**src/rtl/stopwatch_pkg.sv**
```systemverilog
// stopwatch_pkg: shared state encoding and default tick divider for the stopwatch controller
package stopwatch_pkg;
  typedef enum logic [1:0] {
    IDLE  = 2'd0,
    RUN   = 2'd1,
    PAUSE = 2'd2,
    LAP   = 2'd3
  } sw_state_t;
  localparam int TICK_DIV_DEFAULT = 500000;
endpackage

```
**src/rtl/btn_edge_sync.sv**
```systemverilog
// btn_edge_sync: button synchronizer plus registered rising-edge detector, one press per hold
module btn_edge_sync #(
  parameter int SYNC_STAGES = 2
) (
  input  logic clk,
  input  logic reset,
  input  logic btn,
  output logic press
);
  logic [SYNC_STAGES-1:0] sync;
  logic [SYNC_STAGES-1:0] vld;
  logic prev;
  logic armed;
  // armed only after a genuine low sample, so a button held through reset stays silent
  always_ff @(posedge clk or posedge reset)
    if (reset) begin
      sync  <= '0;
      vld   <= '0;
      prev  <= 1'b0;
      armed <= 1'b0;
      press <= 1'b0;
    end else begin
      sync  <= {sync[SYNC_STAGES-2:0], btn};
      vld   <= {vld[SYNC_STAGES-2:0], 1'b1};
      prev  <= sync[SYNC_STAGES-1];
      armed <= armed | (vld[SYNC_STAGES-1] & ~sync[SYNC_STAGES-1]);
      press <= sync[SYNC_STAGES-1] & ~prev & armed;
    end
endmodule

```
**src/rtl/stopwatch_ctrl.sv**
```systemverilog
// stopwatch_ctrl: two-button stopwatch FSM with tick prescaler, saturation stop and lap hold
module stopwatch_ctrl
  import stopwatch_pkg::*;
#(
  parameter int TICK_DIV    = TICK_DIV_DEFAULT,
  parameter int SYNC_STAGES = 2
) (
  input  logic       clk,
  input  logic       reset,
  input  logic       btn_start_stop,
  input  logic       btn_lap_reset,
  input  logic       max_reached,
  output logic       tick_en,
  output logic       cnt_clr,
  output logic       disp_hold,
  output logic       running,
  output logic [1:0] state
);
  localparam int PW = $clog2(TICK_DIV);
  localparam logic [PW-1:0] LAST = PW'(TICK_DIV - 1);
  sw_state_t cur, nxt;
  logic [PW-1:0] presc, presc_nxt;
  logic ss, lr, active, wrap, tick_nxt, clr_nxt;
  btn_edge_sync #(.SYNC_STAGES(SYNC_STAGES)) u_ss (
    .clk(clk), .reset(reset), .btn(btn_start_stop), .press(ss)
  );
  btn_edge_sync #(.SYNC_STAGES(SYNC_STAGES)) u_lr (
    .clk(clk), .reset(reset), .btn(btn_lap_reset), .press(lr)
  );
  // saturation outranks buttons; start/stop outranks lap/reset
  always_comb begin
    active    = cur == RUN || cur == LAP;
    wrap      = active && presc == LAST;
    tick_nxt  = wrap && !max_reached;
    presc_nxt = active ? (wrap ? '0 : presc + PW'(1)) : (cur == IDLE ? '0 : presc);
    nxt       = cur;
    clr_nxt   = 1'b0;
    if (wrap && max_reached) nxt = PAUSE;
    else if (ss) nxt = active ? PAUSE : RUN;
    else if (lr) begin
      nxt     = cur == RUN ? LAP : cur == LAP ? RUN : IDLE;
      clr_nxt = cur == IDLE || cur == PAUSE;
    end
  end
  always_ff @(posedge clk or posedge reset)
    if (reset) begin
      cur     <= IDLE;
      presc   <= '0;
      tick_en <= 1'b0;
      cnt_clr <= 1'b0;
    end else begin
      cur     <= nxt;
      presc   <= presc_nxt;
      tick_en <= tick_nxt;
      cnt_clr <= clr_nxt;
    end
  assign state     = cur;
  assign disp_hold = cur == LAP;
  assign running   = active;
endmodule

```
**config.mk**
```make
export PLATFORM = ihp-sg13g2
export DESIGN_NAME = stopwatch_ctrl
export DESIGN_NICKNAME = d
export VERILOG_FILES = /design/src/rtl/stopwatch_pkg.sv /design/src/rtl/btn_edge_sync.sv /design/src/rtl/stopwatch_ctrl.sv
export SDC_FILE = /design/constraint.sdc
export NUM_CORES = 1
export LEC_CHECK = 0
export BUFFER_PORTS_ARGS = -buffer_cell sg13g2_buf_2
export CORE_UTILIZATION = 40
export DETAILED_ROUTE_END_ITERATION = 8
export GPL_ROUTABILITY_DRIVEN = 0
export PLACE_DENSITY = 0.57
export SLEW_MARGIN = 0
export SYNTH_ARGS = -nofsm -noshare
export SYNTH_HDL_FRONTEND = slang
export SYNTH_HIERARCHICAL = 1
export SYNTH_SLANG_ARGS = --single-unit
```
**constraint.sdc**
```tcl
create_clock -name clk -period 1.5 [get_ports clk]
set_input_delay 0.075 -clock clk [delete_from_list [all_inputs] [get_ports clk]]
set_output_delay 0.075 -clock clk [all_outputs]
set_load 0.03 [all_outputs]
```
**Yosys cells after proc, flatten, opt, wreduce, memory -nomap -nowiden**

Cells that the tools add are included.

- Shifts and indexed selects: 0
- $add $sub $neg: 1
- Divide/modulo/power cells: 0
- Bitwise gates (word level): 12
- Equal/unequal tests: 4
- Magnitude comparators: 0
- Mux-type cells: 12
- Reduce and logical (&&, ||, !) cells: 9
- $mul: 0

Operators with widths:

| operator | number |
|---|---|
| 19-bit 2-to-1 mux | 3 |
| 19-bit by 1-bit adder with 19-bit output, second input constant | 1 |
| 19-bit equality test, second input constant | 1 |
| 2-bit 2-to-1 mux | 5 |
| 1-bit bitwise AND | 6 |
| 2-bit equality test, second input constant | 2 |
| 1-bit 2-to-1 mux | 4 |
| 1-bit inverter | 4 |
| 1-bit logical AND | 3 |
| 3-bit nonzero test | 1 |
| 2-bit by 1-bit equality test with 1-bit output, second input constant | 1 |
| 2-bit logical NOT | 1 |
| 1-bit logical OR | 2 |
| 1-bit bitwise OR | 2 |
| 2-bit nonzero test | 1 |
| 1-bit logical NOT | 1 |

- Word-level logic and storage cells: 52
- Memories: 0
- Bits in latches: 0
- Output and inout bits: 6
- Bits in writable memories: 0
- Flip-flop bits (word level): 37
- Input bits: 5
- Memory bits (read-only): 0

**Logic depth before layout (Yosys ltp)**

Gate-level depths: netlist of run 1.

- Depth in word-level cells: 6
- Gate-level depth with buffers: 6
- Gate-level depth less buffers: 5

**By module**

Netlist of run 1, hierarchy kept.

By module, submodules not included:

| module | cells an instance | seq. area each (µm²) | instances | area an instance (µm²) |
|---|---|---|---|---|
| stopwatch_ctrl | 143 | 1,126.7 | 1 | 2,367.6 |
| btn_edge_sync | 13 | 342.9 | 2 | 401.0 |

**Worst setup path before layout of run 1**

Ideal clock, no wire load.

- Path type: register to register
- From: register cur[0], in the netlist state[0]
- To: register presc[5]
- Buffers on the path: 1
- Data arrival time: 956 ps
- Path slack: 413 ps
- Setup time: 132 ps
- Stages on the path, launching flop included: 7
- Cells stage by stage: dfrbpq_1 -> buf_8 -> inv_2 -> nor4_2 -> nand3_1 -> nand3b_1 -> a22oi_1

- Word-level cells in the longest chain between the ends: 5
- Elaborated cells between the ends (all ways): 8

Ends and longest elaborated chain:

| element | RTL line | RTL |
|---|---|---|
| from (decl) | stopwatch_ctrl.sv:21 | `sw_state_t cur, nxt;` |
| from (signal assigned) | stopwatch_ctrl.sv:52 | `cur <= nxt;` |
| 2-bit by 1-bit equality test with 1-bit output or 2-bit equality test (tied branches) | stopwatch_ctrl.sv:32 | `active = cur == RUN \|\| cur == LAP;` |
| 1-bit logical OR | stopwatch_ctrl.sv:32 |  |
| 1-bit logical AND | stopwatch_ctrl.sv:33 | `wrap = active && presc == LAST;` |
| 19-bit 2-to-1 mux (2 in series) | stopwatch_ctrl.sv:35 | `presc_nxt = active ? (wrap ? '0 : presc + PW'(1)) : (cur == IDLE ? '0 : presc);` |
| to (signal assigned) | stopwatch_ctrl.sv:53 | `presc <= presc_nxt;` |
| to (decl) | stopwatch_ctrl.sv:22 | `logic [PW-1:0] presc, presc_nxt;` |

Several ways; a longest one is shown, not always the timed one.
A chain may end at the register's enable or synchronous reset.

**Worst setup path after layout of run 1**

- From: register presc[1]
- To: register presc[18]

- Word-level cells in the longest chain between the ends: 4
- Elaborated cells between the ends (all ways): 5

Ends and longest elaborated chain:

| element | RTL line |
|---|---|
| parallel branches: the longest is 2 deep, another holds 19-bit by 1-bit adder with 19-bit output | - |
| 19-bit 2-to-1 mux * (2 in series) | stopwatch_ctrl.sv:35 |

Every way passes the cells marked *.

==> qor.yml, run 1 <==
synthesis:
  ys_ff_latch: 37
  synth_ff_type: "dfrbpq_1"
  synth_top_cell_by_area: "dfrbpq_1"
  syn_inst: 169
  syn-num-nets: 174
  synth.area.top_cells: "dfrbpq_1, nand3_1, xor2_1"
  yosysWarnings: 5
  syn_area_per_cell_sq_um: 18.8
  synth_common_cells: "dfrbpq_1, nand3_1, nand2_1, o21ai_1"
  synth_area_sq_um: 3170
  ys_types: 30
  synth_top_area_share_pct: 57.2
  yosysSeqAreaShare_pct: 57.2
  synth_most_common_cell: "dfrbpq_1"
clocking:
  cts_made_buffers: 9
  cts-resized-gates: 0
  clk_pin_slew_ns: 0.04
  clk_latency_ns: 0.23
  htree_levels: 3
  post-cts-setup-buffers: 0
  cts_hold_buf: 3
  clock_sink_count: 37
  clockBufferDepth: 2
  cts_tree: "done"
  clockRootBuffer: "buf_4"
power_and_ir_drop:
  p_sw_share_pct: 19.1
  p_leak_nw: 279
  switchingPower_mw: 0.402
  max-vdd-ir-drop_mv: 2.11
  pwr-share-seq_pct: 69.0
  finalPower_mw: 2.11
  clock_power_share_pct: 21.1
  intPower_mw: 1.71
  power_density_nw_per_um2: 614
  comb_power_share_pct: 9.9
route:
  route.detailed.drc: 0
  ant_nets: 0
  viasPerCell: 6.37
  drt_wl_total_mm: 4.46
  dr.pass1.iters: 4
  vias: 1255
  drt_iter0_markers: 55
  wire_per_inst_um: 22.7
finish:
  fin_cells: 197
  multi_input_area_sq_um: 1160
  drive_above_1_share_pct: 15.2
  seq_area_sq_um: 1810
  final_area_sq_um: 3430
  fill_cells: 460
  nNetsFinal: 201
  n_antenna_cell: 0
  area_growth_pct: 8.24
place:
  portBuffers: 10
  preCtsSetupSlack_ns: 0.316
  place_area_sq_um: 3240
  dp.cells: 182
  dpl.hpwl_mm: 3.26
sta:
  tightest_slew_ns: 0.364
  finalSetupViolations: 0
  finClkSkew_ns: 0.00724
  fanout_violations: 0
  setup_tns_ns: 0
  finalCritPeriodShare_pct: 80.3
  layout_setup_ws_ns: 0.295
  slew_violations: 0
  rsz0062_at_grt: "false"
  period_needed_ns: 1.20
  hold_viol_final: 0
  fmax_mhz: 830
  max-slew-margin-rel_pct: 85.5
job:
  maxCapViolCount: 0
setup_path:
  setup.worst_path.end_class: "flip-flop"
  arrival_ns: 1.31
  critPathLaunchType: "flip-flop"
  cp.required_ns: 1.61
  path_class: "reg2reg"
  path_max_fanout: 7
hold_path:
  min_path_type: "in2async"
die:
  dieArea_sq_um: 15400
  ios: 11
  start_util_pct: 41.3
  taps: 0
  die_h_um: 124
  die_w_um: 124
  core-area_sq_um: 7680
  rows: 23
global_route:
  grt_pass1_vias: 1271
  grt_pass1_wl_mm: 7.55
  grt_overflow: 0
  grt_max_degree: 9
  grt_antenna_before_repair: 0
  track_usage_pct: 4.50
outcome:
  status: "finished clean"
-- cells by family (layout without fill, tap and decap cells) --
| kind of cell | Yosys count | in the layout | share of synthesized area, % |
|---|---|---|---|
| AOI/OAI and AO/OA | 23 | 23 | 7.15 |
| xor gates and xnor gates | 16 | 16 | 7.33 |
| buffers and inverters | 20 | 48 | 5.78 |
| DFF | 37 | 37 | 57.2 |
| other | 2 | 2 | 0.458 |
| and+or+nand+nor | 71 | 71 | 22.1 |
-- path summary, 6_finish.rpt --
check,startpoint,endpoint,slack [ns],cells past startpoint
worst max-delay path,presc[1]$_DFFE_PP0P_,presc[18]$_DFFE_PP0P_,0.30,5
worst min-delay path,reset,presc[4]$_DFFE_PP0P_,0.20,2
worst min register to register,u_ss/vld[0]$_DFF_PP0_,u_ss/vld[1]$_DFF_PP0_,0.20,0
max in group asynchronous,reset,tick_en$_DFF_PP0_,0.90,4
worst max register to register,presc[1]$_DFFE_PP0P_,presc[18]$_DFFE_PP0P_,0.30,5
min in group clk,u_ss/vld[0]$_DFF_PP0_,u_ss/vld[1]$_DFF_PP0_,0.20,0
-- registers in the layout, indices dropped and copies added, names as in the netlist --
register and count:
u_lr/vld 2, u_ss/armed 1, u_ss/sync 2, u_ss/vld 2, u_ss/prev 1, tick_en 1, u_lr/press 1, u_lr/armed 1
presc 19, u_ss/press 1, cnt_clr 1, state 2, u_lr/sync 2, u_lr/prev 1
-- metal layers --
layer,up-vias,track usage (%),wire length (um)
Metal3,20,6.82,1910
Metal5,-,0,0
Metal2,570,11.8,2440
Metal1,665,-,-
Metal4,0,0,113
-- critical path, stage by stage (launching register included) --
cell,delay (ns)
dfrbpq_1,0.25
and4_1,0.28
and2_2,0.16
nand3_1,0.21
nand2_2,0.11
o21ai_1,0.08
-- power by group through the flow --
stage               Combinational [mW]  Clock (mW)  Sequential, mW
floorplan                        0.140           0            1.47
global placement                 0.204           0            1.46
detailed placement               0.205           0            1.47
CTS                              0.212       0.460            1.45
global route                     0.232       0.500            1.46
finish                           0.209       0.445            1.45
-- cell type report --
class                           instances  area share [%]
Sequential cell                        37            52.8
Inverter                               13            2.43
Tie cell                                2           0.423
Clock buffer                            9            3.81
Clock inverter                          3           0.476
Timing Repair Buffer                   23            6.24
Multi-Input combinational cell        110            33.8
-- placed cells by master, fill, tap and decap left out, types with 2 or more instances in the layout --
| cell | instances |
|---|---|
| o21ai_1 | 15 |
| nor3_2 | 2 |
| xor2_1 | 10 |
| nand2_1 | 17 |
| nand2b_1 | 2 |
| a22oi_1 | 4 |
| nor3_1 | 3 |
| nand4_1 | 9 |
| and4_1 | 3 |
| buf_2 | 11 |
| nor2_1 | 3 |
| a21o_1 | 3 |
| nand3_1 | 21 |
| dfrbpq_1 | 37 |
| inv_1 | 13 |
| nor4_2 | 2 |
| tiehi | 2 |
| xnor2_1 | 6 |
| buf_4 | 9 |
| inv_4 | 2 |
| buf_1 | 9 |
| and2_2 | 2 |
| dlygate4sd3_1 | 3 |
-- metrics by stage --
stage	hold slack, ns	util (%)
floorplan	0.107	-
CTS	0.197	44.7
global route	0.199	44.7
detailed placement	0.166	42.1
finish	0.196	44.7
global placement	0.166	42.1
Power figures use the tool's default switching activity.
==> run 2, diff against run 1 <==
--- a/config.mk
+++ b/config.mk
@@ -5,6 +5,7 @@
 export SDC_FILE = /design/constraint.sdc
 export NUM_CORES = 1
 export LEC_CHECK = 0
+export ABC_AREA = 1
 export BUFFER_PORTS_ARGS = -buffer_cell sg13g2_buf_2
 export CORE_UTILIZATION = 40
 export DETAILED_ROUTE_END_ITERATION = 8
==> constraint.sdc (replaced) <==
create_clock -name clk -period 1.2 [get_ports clk]
set_input_delay 0.06 -clock clk [delete_from_list [all_inputs] [get_ports clk]]
set_output_delay 0.06 -clock clk [all_outputs]
set_load 0.03 [all_outputs]
==> run 2 against run 1 <==
The run now ends with negative setup slack unresolved. Die area decreased by 4.3%. Sequential share of layout area decreased by 1.7 points. Worst hold slack got worse by 0.062 ns. Via count increased by 3.7%. Global-route usage increased by 0.45 points. Largest cell class unchanged. Critical path depth increased by 6.
==> qor.yml, run 2 <==
outcome:
  status: "finished, violations left"  # was finished clean
  violations: "negative setup slack"
setup_path:
  setup.worst_path.end_class: "flip-flop"  # unchanged
  ff2ff_setup_slack_ns: -0.23  # was 0.30 ns
  worstRegToRegCells: 11  # was 5
  path_max_fanout: 3  # was 7
  r2r_start: "presc[1]$_DFFE_PP0P_"  # unchanged
  path_class: "reg2reg"  # unchanged
  r2r_end: "presc[16]$_DFFE_PP0P_"  # was presc[18]$_DFFE_PP0P_
  critPathLaunchType: "flip-flop"  # unchanged
  arrival_ns: 1.52  # was 1.31 ns
  cp.required_ns: 1.30  # was 1.61 ns
die:
  die_h_um: 121  # was 124 um
  core-area_sq_um: 7150  # was 7680 sq um
  dieArea_sq_um: 14700  # was 15400 sq um
  die_w_um: 121  # was 124 um
  ios: 11  # unchanged
  start_util_pct: 41.7  # was 41.3%
  rows: 22  # was 23
  taps: 0  # unchanged
synthesis:
  synth_top_cell_by_area: "dfrbpq_1"  # unchanged
  syn-num-nets: 182  # was 174
  synth.area.top_cells: "dfrbpq_1, inv_1, nand3_1"  # was dfrbpq_1, nand3_1, xor2_1
  yosysWarnings: 5  # unchanged
  syn_area_per_cell_sq_um: 16.8  # was 18.8 sq um
  synth_common_cells: "dfrbpq_1, inv_1, nand2_1, nand3_1, o21ai_1"  # was dfrbpq_1, nand3_1, nand2_1, o21ai_1
  synth_top_area_share_pct: 60.8  # was 57.2%
  ys_types: 22  # was 30
  synth_ff_type: "dfrbpq_1"  # unchanged
  ys_ff_latch: 37  # unchanged
  syn_inst: 177  # was 169
  synth_most_common_cell: "dfrbpq_1"  # unchanged
  yosysSeqAreaShare_pct: 60.8  # was 57.2%
  synth_area_sq_um: 2980  # was 3170 sq um
route:
  viasPerCell: 5.58  # was 6.37
  wire_per_inst_um: 19.8  # was 22.7 um
  drt_wl_total_mm: 4.62  # was 4.46 mm
  vias: 1301  # was 1255
  drt_iter0_markers: 85  # was 55
  route.detailed.drc: 0  # unchanged
  ant_nets: 0  # unchanged
  dr_wl_metal3_mm: 2.05  # was 1.91 mm
  wl_metal2_mm: 2.51  # was 2.44 mm
  metal4_length_um: 51  # was 113 um
  dr.pass1.iters: 4  # unchanged
power_and_ir_drop:
  clock_power_share_pct: 22.7  # was 21.1%
  finalPower_mw: 2.70  # was 2.11 mW
  intPower_mw: 2.19  # was 1.71 mW
  comb_power_share_pct: 10.8  # was 9.9%
  p_sw_share_pct: 19.1  # about the same
  pwr-share-seq_pct: 66.5  # was 69.0%
  switchingPower_mw: 0.515  # was 0.402 mW
  max-vdd-ir-drop_mv: 4.97  # was 2.11 mV
  power_density_nw_per_um2: 759  # was 614 nW/um^2
  p_leak_nw: 239  # was 279 nW
clocking:
  clk_latency_ns: 0.23  # about the same
  htree_levels: 3  # unchanged
  cts_made_buffers: 9  # unchanged
  clk_pin_slew_ns: 0.05  # was 0.04 ns
  clockBufferDepth: 2  # unchanged
  clockRootBuffer: "buf_4"  # unchanged
  clock_sink_count: 37  # unchanged
  cts_tree: "done"  # unchanged
place:
  dpl.hpwl_mm: 3.22  # was 3.26 mm
  portBuffers: 10  # unchanged
  preCtsSetupSlack_ns: -0.218  # was 0.316 ns
  dp.cells: 209  # was 182
  place_area_sq_um: 3240  # unchanged
sta:
  rsz0062_at_grt: "true"  # was false
  finalCritPeriodShare_pct: 119  # was 80.3%
  fin_hold_ws_ns: 0.135  # was 0.196 ns
  finClkSkew_ns: 0.00659  # was 0.00724 ns
  slew_violations: 0  # unchanged
  fmax_mhz: 700  # was 830 MHz
  fanout_violations: 0  # unchanged
  layout_setup_ws_ns: -0.229  # was 0.295 ns
  max-slew-margin-rel_pct: 90.1  # was 85.5%
  finalSetupViolations: 9  # was 0
  setup_tns_ns: -1.51  # was 0 ns
  hold_viol_final: 0  # unchanged
  period_needed_ns: 1.43  # was 1.20 ns
  tightest_slew_ns: 0.249  # was 0.364 ns
hold_path:
  min_path_type: "in2async"  # unchanged
finish:
  final_core_util_pct: 49.8  # was 44.7%
  layout_commonest_cell: "dfrbpq_1"  # unchanged
  final_area_sq_um: 3560  # was 3430 sq um
  n_antenna_cell: 0  # unchanged
  final_cell_mix: "dfrbpq_1, inv_1, buf_1"  # was dfrbpq_1, nand3_1, nand2_1
  nNetsFinal: 233  # was 201
  regMostFlops: "presc"  # unchanged
  largest_reg_flops: 19  # unchanged
  drive_above_1_share_pct: 25.3  # was 15.2%
  area_growth_pct: 19.5  # was 8.24%
  fin_cells: 233  # was 197
global_route:
  grt_pass1_wl_mm: 7.91  # was 7.55 mm
  grt_max_degree: 9  # unchanged
  grt_pass1_vias: 1345  # was 1271
  grt_antenna_before_repair: 0  # unchanged
  grt_overflow: 0  # unchanged
  track_usage_pct: 4.95  # was 4.50%
job:
  maxCapViolCount: 0  # unchanged
[run 2: what timing repair did]
action                                 CTS  global route
setup endpoints to repair                7            15
cloned                                   0             0
setup buffers                            9             5
pin swaps                                3             4
gates resized for setup                  7            14
endpoints found under the hold margin    3             0
hold buffers                             3             0
[run 2: power by group through the flow]
| stage | clock network (mW) | logic (mW) | registers [mW] |
|---|---|---|---|
| 5_1_grt | 0.686 | 0.327 | 1.80 |
| 3_5_place_dp | 0 | 0.280 | 1.82 |
| 2_1_floorplan | 0 | 0.157 | 1.83 |
| 6_report | 0.613 | 0.292 | 1.80 |
| 4_1_cts | 0.635 | 0.290 | 1.80 |
| 3_3_place_gp | 0 | 0.267 | 1.81 |
[run 2: per-layer routing]
layer   global-route usage, %  part of all wire, %  vias up
Metal1                      -                    -      704
Metal2                   12.3                   54      580
Metal3                   7.91                   44       17
Metal4                 0.0646                  1.1        0
Metal5                      0                    0        -
[run 2: worst max path at each step]
stage,from,to,slack [ns],cells after the start
after floorplan,presc[1]$_DFFE_PP0P_,presc[18]$_DFFE_PP0P_,-0.36,9
after global placement,presc[2]$_DFFE_PP0P_,presc[16]$_DFFE_PP0P_,-0.16,11
after detailed placement,presc[1]$_DFFE_PP0P_,presc[16]$_DFFE_PP0P_,-0.22,11
after CTS,presc[1]$_DFFE_PP0P_,presc[18]$_DFFE_PP0P_,-0.20,11
after global routing,presc[1]$_DFFE_PP0P_,presc[15]$_DFFE_PP0P_,-0.43,11
final,presc[1]$_DFFE_PP0P_,presc[16]$_DFFE_PP0P_,-0.23,11
[run 2: logic make-up (layout without fill, tap and decap cells)]
group,after synthesis,after routing,share of synthesized area (%)
AO/OA/AOI/OAI,24,24,7.49
AND/OR/NAND/NOR,72,72,22.4
other,2,2,0.487
flip-flops,37,37,60.8
buffers and inverters,40,96,7.67
multiplexers,1,1,0.609
XOR/XNOR,1,1,0.487
[run 2: area by class of cell]
| cell class | count | area (sq um) |
|---|---|---|
| tie cells | 2 | 14.5 |
| flip-flops and latches | 37 | 1820 |
| clock buffers | 13 | 160 |
| multi-input cells | 98 | 971 |
| clock inverters | 3 | 16.3 |
| fillers | 425 | 3590 |
| repair buffers | 44 | 370 |
| inverters | 36 | 209 |
[run 2: critical path, cell delays in order, from the launching register on]
cell and delay, ns:
dfrbpq_1 0.19, nand3_1 0.11, nor3_2 0.10, nand4_1 0.16, nor3_2 0.13, nand4_1 0.16
nor3_2 0.11, buf_2 0.11, nand2_1 0.07, nand2_1 0.04, nand3_1 0.06, o21ai_1 0.05
==> run 3, diff against run 2 <==
--- a/config.mk
+++ b/config.mk
@@ -7,10 +7,10 @@
 export LEC_CHECK = 0
 export ABC_AREA = 1
 export BUFFER_PORTS_ARGS = -buffer_cell sg13g2_buf_2
-export CORE_UTILIZATION = 40
+export CORE_UTILIZATION = 50
 export DETAILED_ROUTE_END_ITERATION = 8
 export GPL_ROUTABILITY_DRIVEN = 0
-export PLACE_DENSITY = 0.57
+export PLACE_DENSITY = 0.69
 export SLEW_MARGIN = 0
 export SYNTH_ARGS = -nofsm -noshare
 export SYNTH_HDL_FRONTEND = slang
==> run 3 against run 2 <==
The flow still finishes with violations (negative setup slack). Sequential cell count did not move. Wire length is 3.4% higher. Cell count up 3.9%. Register-to-register slack worse by 0.03 ns. Highest routed layer unchanged. Critical endpoint is now presc[2]$_DFFE_PP0P_. Via count grew 2.6%. Clock power decreased by 9.3%.
==> qor.yml, run 3 (same netlist as run 2, synthesis figures left out) <==
die:
  ios: 11  # unchanged
  taps: 0  # unchanged
  die_h_um: 112  # was 121 um
  start_util_pct: 51.3  # was 41.7%
  dieArea_sq_um: 12600  # was 14700 sq um
  core-area_sq_um: 5810  # was 7150 sq um
  rows: 20  # was 22
  die_w_um: 112  # was 121 um
route:
  drt_wl_total_mm: 4.78  # was 4.62 mm
  vias: 1335  # was 1301
  ant_nets: 0  # unchanged
  drt_iter0_markers: 75  # was 85
  viasPerCell: 5.52  # was 5.58
  dr.pass1.iters: 4  # unchanged
  wire_per_inst_um: 19.7  # was 19.8 um
  route.detailed.drc: 0  # unchanged
finish:
  final_cell_mix: "buf_1, dfrbpq_1, inv_1"  # was dfrbpq_1, inv_1, buf_1
  nNetsFinal: 246  # was 233
  fin_cells: 242  # was 233
  regMostFlops: "presc"  # unchanged
  area_growth_pct: 21.0  # was 19.5%
  largest_reg_flops: 19  # unchanged
  n_antenna_cell: 0  # unchanged
  layout_commonest_cell: "buf_1"  # was dfrbpq_1
  drive_above_1_share_pct: 21.9  # was 25.3%
power_and_ir_drop:
  p_sw_share_pct: 19.4  # was 19.1%
  intPower_mw: 2.22  # was 2.19 mW
  clock_power_share_pct: 20.2  # was 22.7%
  max-vdd-ir-drop_mv: 8.73  # was 4.97 mV
  comb_power_share_pct: 14.1  # was 10.8%
  p_leak_nw: 158  # was 239 nW
  finalPower_mw: 2.75  # was 2.70 mW
  power_density_nw_per_um2: 763  # was 759 nW/um^2
  switchingPower_mw: 0.533  # was 0.515 mW
  pwr-share-seq_pct: 65.7  # was 66.5%
sta:
  finalSetupViolations: 10  # was 9
  layout_setup_ws_ns: -0.263  # was -0.229 ns
  hold_viol_final: 0  # unchanged
  max-slew-margin-rel_pct: 91.4  # was 90.1%
  finalCritPeriodShare_pct: 122  # was 119%
  period_needed_ns: 1.46  # was 1.43 ns
  fin_hold_ws_ns: 0.194  # was 0.135 ns
  slew_violations: 0  # unchanged
  fmax_mhz: 683  # was 700 MHz
  tightest_slew_ns: 0.215  # was 0.249 ns
  finClkSkew_ns: 0.0117  # was 0.00659 ns
  rsz0062_at_grt: "true"  # unchanged
  fanout_violations: 0  # unchanged
  setup_tns_ns: -1.81  # was -1.51 ns
place:
  preCtsSetupSlack_ns: -0.254  # was -0.218 ns
  dp.cells: 207  # was 209
  dpl.hpwl_mm: 3.40  # was 3.22 mm
  portBuffers: 10  # unchanged
setup_path:
  path_max_fanout: 2  # was 3
  setup.worst_path.end_class: "flip-flop"  # unchanged
  cp.required_ns: 1.28  # was 1.30 ns
  path_class: "reg2reg"  # unchanged
  arrival_ns: 1.54  # was 1.52 ns
  critPathLaunchType: "flip-flop"  # unchanged
job:
  maxCapViolCount: 0  # unchanged
global_route:
  grt_pass1_wl_mm: 7.68  # was 7.91 mm
  grt_max_degree: 9  # unchanged
  grt_antenna_before_repair: 0  # unchanged
  grt_pass1_vias: 1293  # was 1345
  grt_overflow: 0  # unchanged
  track_usage_pct: 5.70  # was 4.95%
clocking:
  clockRootBuffer: "buf_4"  # unchanged
  clk_pin_slew_ns: 0.05  # about the same
  clockBufferDepth: 2  # unchanged
  htree_levels: 3  # unchanged
  clk_latency_ns: 0.22  # was 0.23 ns
  cts_made_buffers: 9  # unchanged
  cts_tree: "done"  # unchanged
  clock_sink_count: 37  # unchanged
outcome:
  violations: "negative setup slack"  # unchanged
  status: "finished, violations left"  # unchanged
hold_path:
  min_path_type: "in2async"  # unchanged
==> run 3: cell types whose count changed in the layout (fill, tap and decap cells not counted), moves of 2 or more <==
cell / change
buf_1: +10
dfrbpq_1: +2
dfrbpq_2: -2
inv_2: -2
==> run 3: metrics by stage <==
stage / utilization [%] / cell area [sq um]
6_report: 62.1 / 3610
4_1_cts: 60.0 / 3480
3_5_place_dp: 55.5 / 3220
2_1_floorplan: - / 2990
3_3_place_gp: 55.5 / 3220
5_1_grt: 62.1 / 3610
==> run 3: final cells by class <==
class	count	area (sq um)
clock buffers	9	131
clock inverters	3	16.3
fillers	294	2200
inverters	36	210
multi-input cells	98	954
flip-flops and latches	37	1820
tie cells	2	14.5
repair buffers	57	463
==> run 3: worst paths after layout <==
| path | slack [ns] | to | start | cells after the start |
|---|---|---|---|---|
| min | 0.19 | u_lr/armed$_DFF_PP0_ | reset | 2 |
| max in group asynchronous | 0.69 | cnt_clr$_DFF_PP0_ | reset | 3 |
| min reg2reg | 0.20 | u_ss/vld[1]$_DFF_PP0_ | u_ss/vld[0]$_DFF_PP0_ | 0 |
| max reg2reg | -0.26 | presc[2]$_DFFE_PP0P_ | presc[1]$_DFFE_PP0P_ | 18 |
| max | -0.26 | presc[2]$_DFFE_PP0P_ | presc[1]$_DFFE_PP0P_ | 18 |
| min in group clk | 0.20 | u_ss/vld[1]$_DFF_PP0_ | u_ss/vld[0]$_DFF_PP0_ | 0 |
==> run 3: layer usage <==
layer   GRT usage [%]  wire length (um)  up-vias
Metal2           15.5              2900      591
Metal1              -                 -      724
Metal5              0                 0        -
Metal3           8.21              1790       20
Metal4              0                79        0
==> run 3: worst max-delay path: stages, from the launching register on <==
cell and delay, ns:
dfrbpq_2 0.19, buf_1 0.06, buf_1 0.06, buf_1 0.06, buf_1 0.06, buf_1 0.06
buf_1 0.06, buf_1 0.06, buf_1 0.07, buf_1 0.06, buf_1 0.06, buf_1 0.07
buf_1 0.07, buf_1 0.07, buf_2 0.08, nand2_2 0.06, nand2_2 0.03, nand3_1 0.07
o21ai_1 0.06
==> run 3: power by group through the flow <==
stage          combinational [mW]  sequential, mW  clock, mW
2_1_floorplan               0.157            1.83          0
3_3_place_gp                0.262            1.81          0
3_5_place_dp                0.276            1.82          0
4_1_cts                     0.284            1.80      0.571
5_1_grt                     0.430            1.81      0.625
6_report                    0.388            1.81      0.556
==> run 3: what timing repair did <==
action,CTS,global route
endpoints found under the hold margin,3,0
hold buffers,3,0
setup buffers,6,20
gates resized for setup,7,8
pin swaps,1,2
setup endpoints to repair,7,17
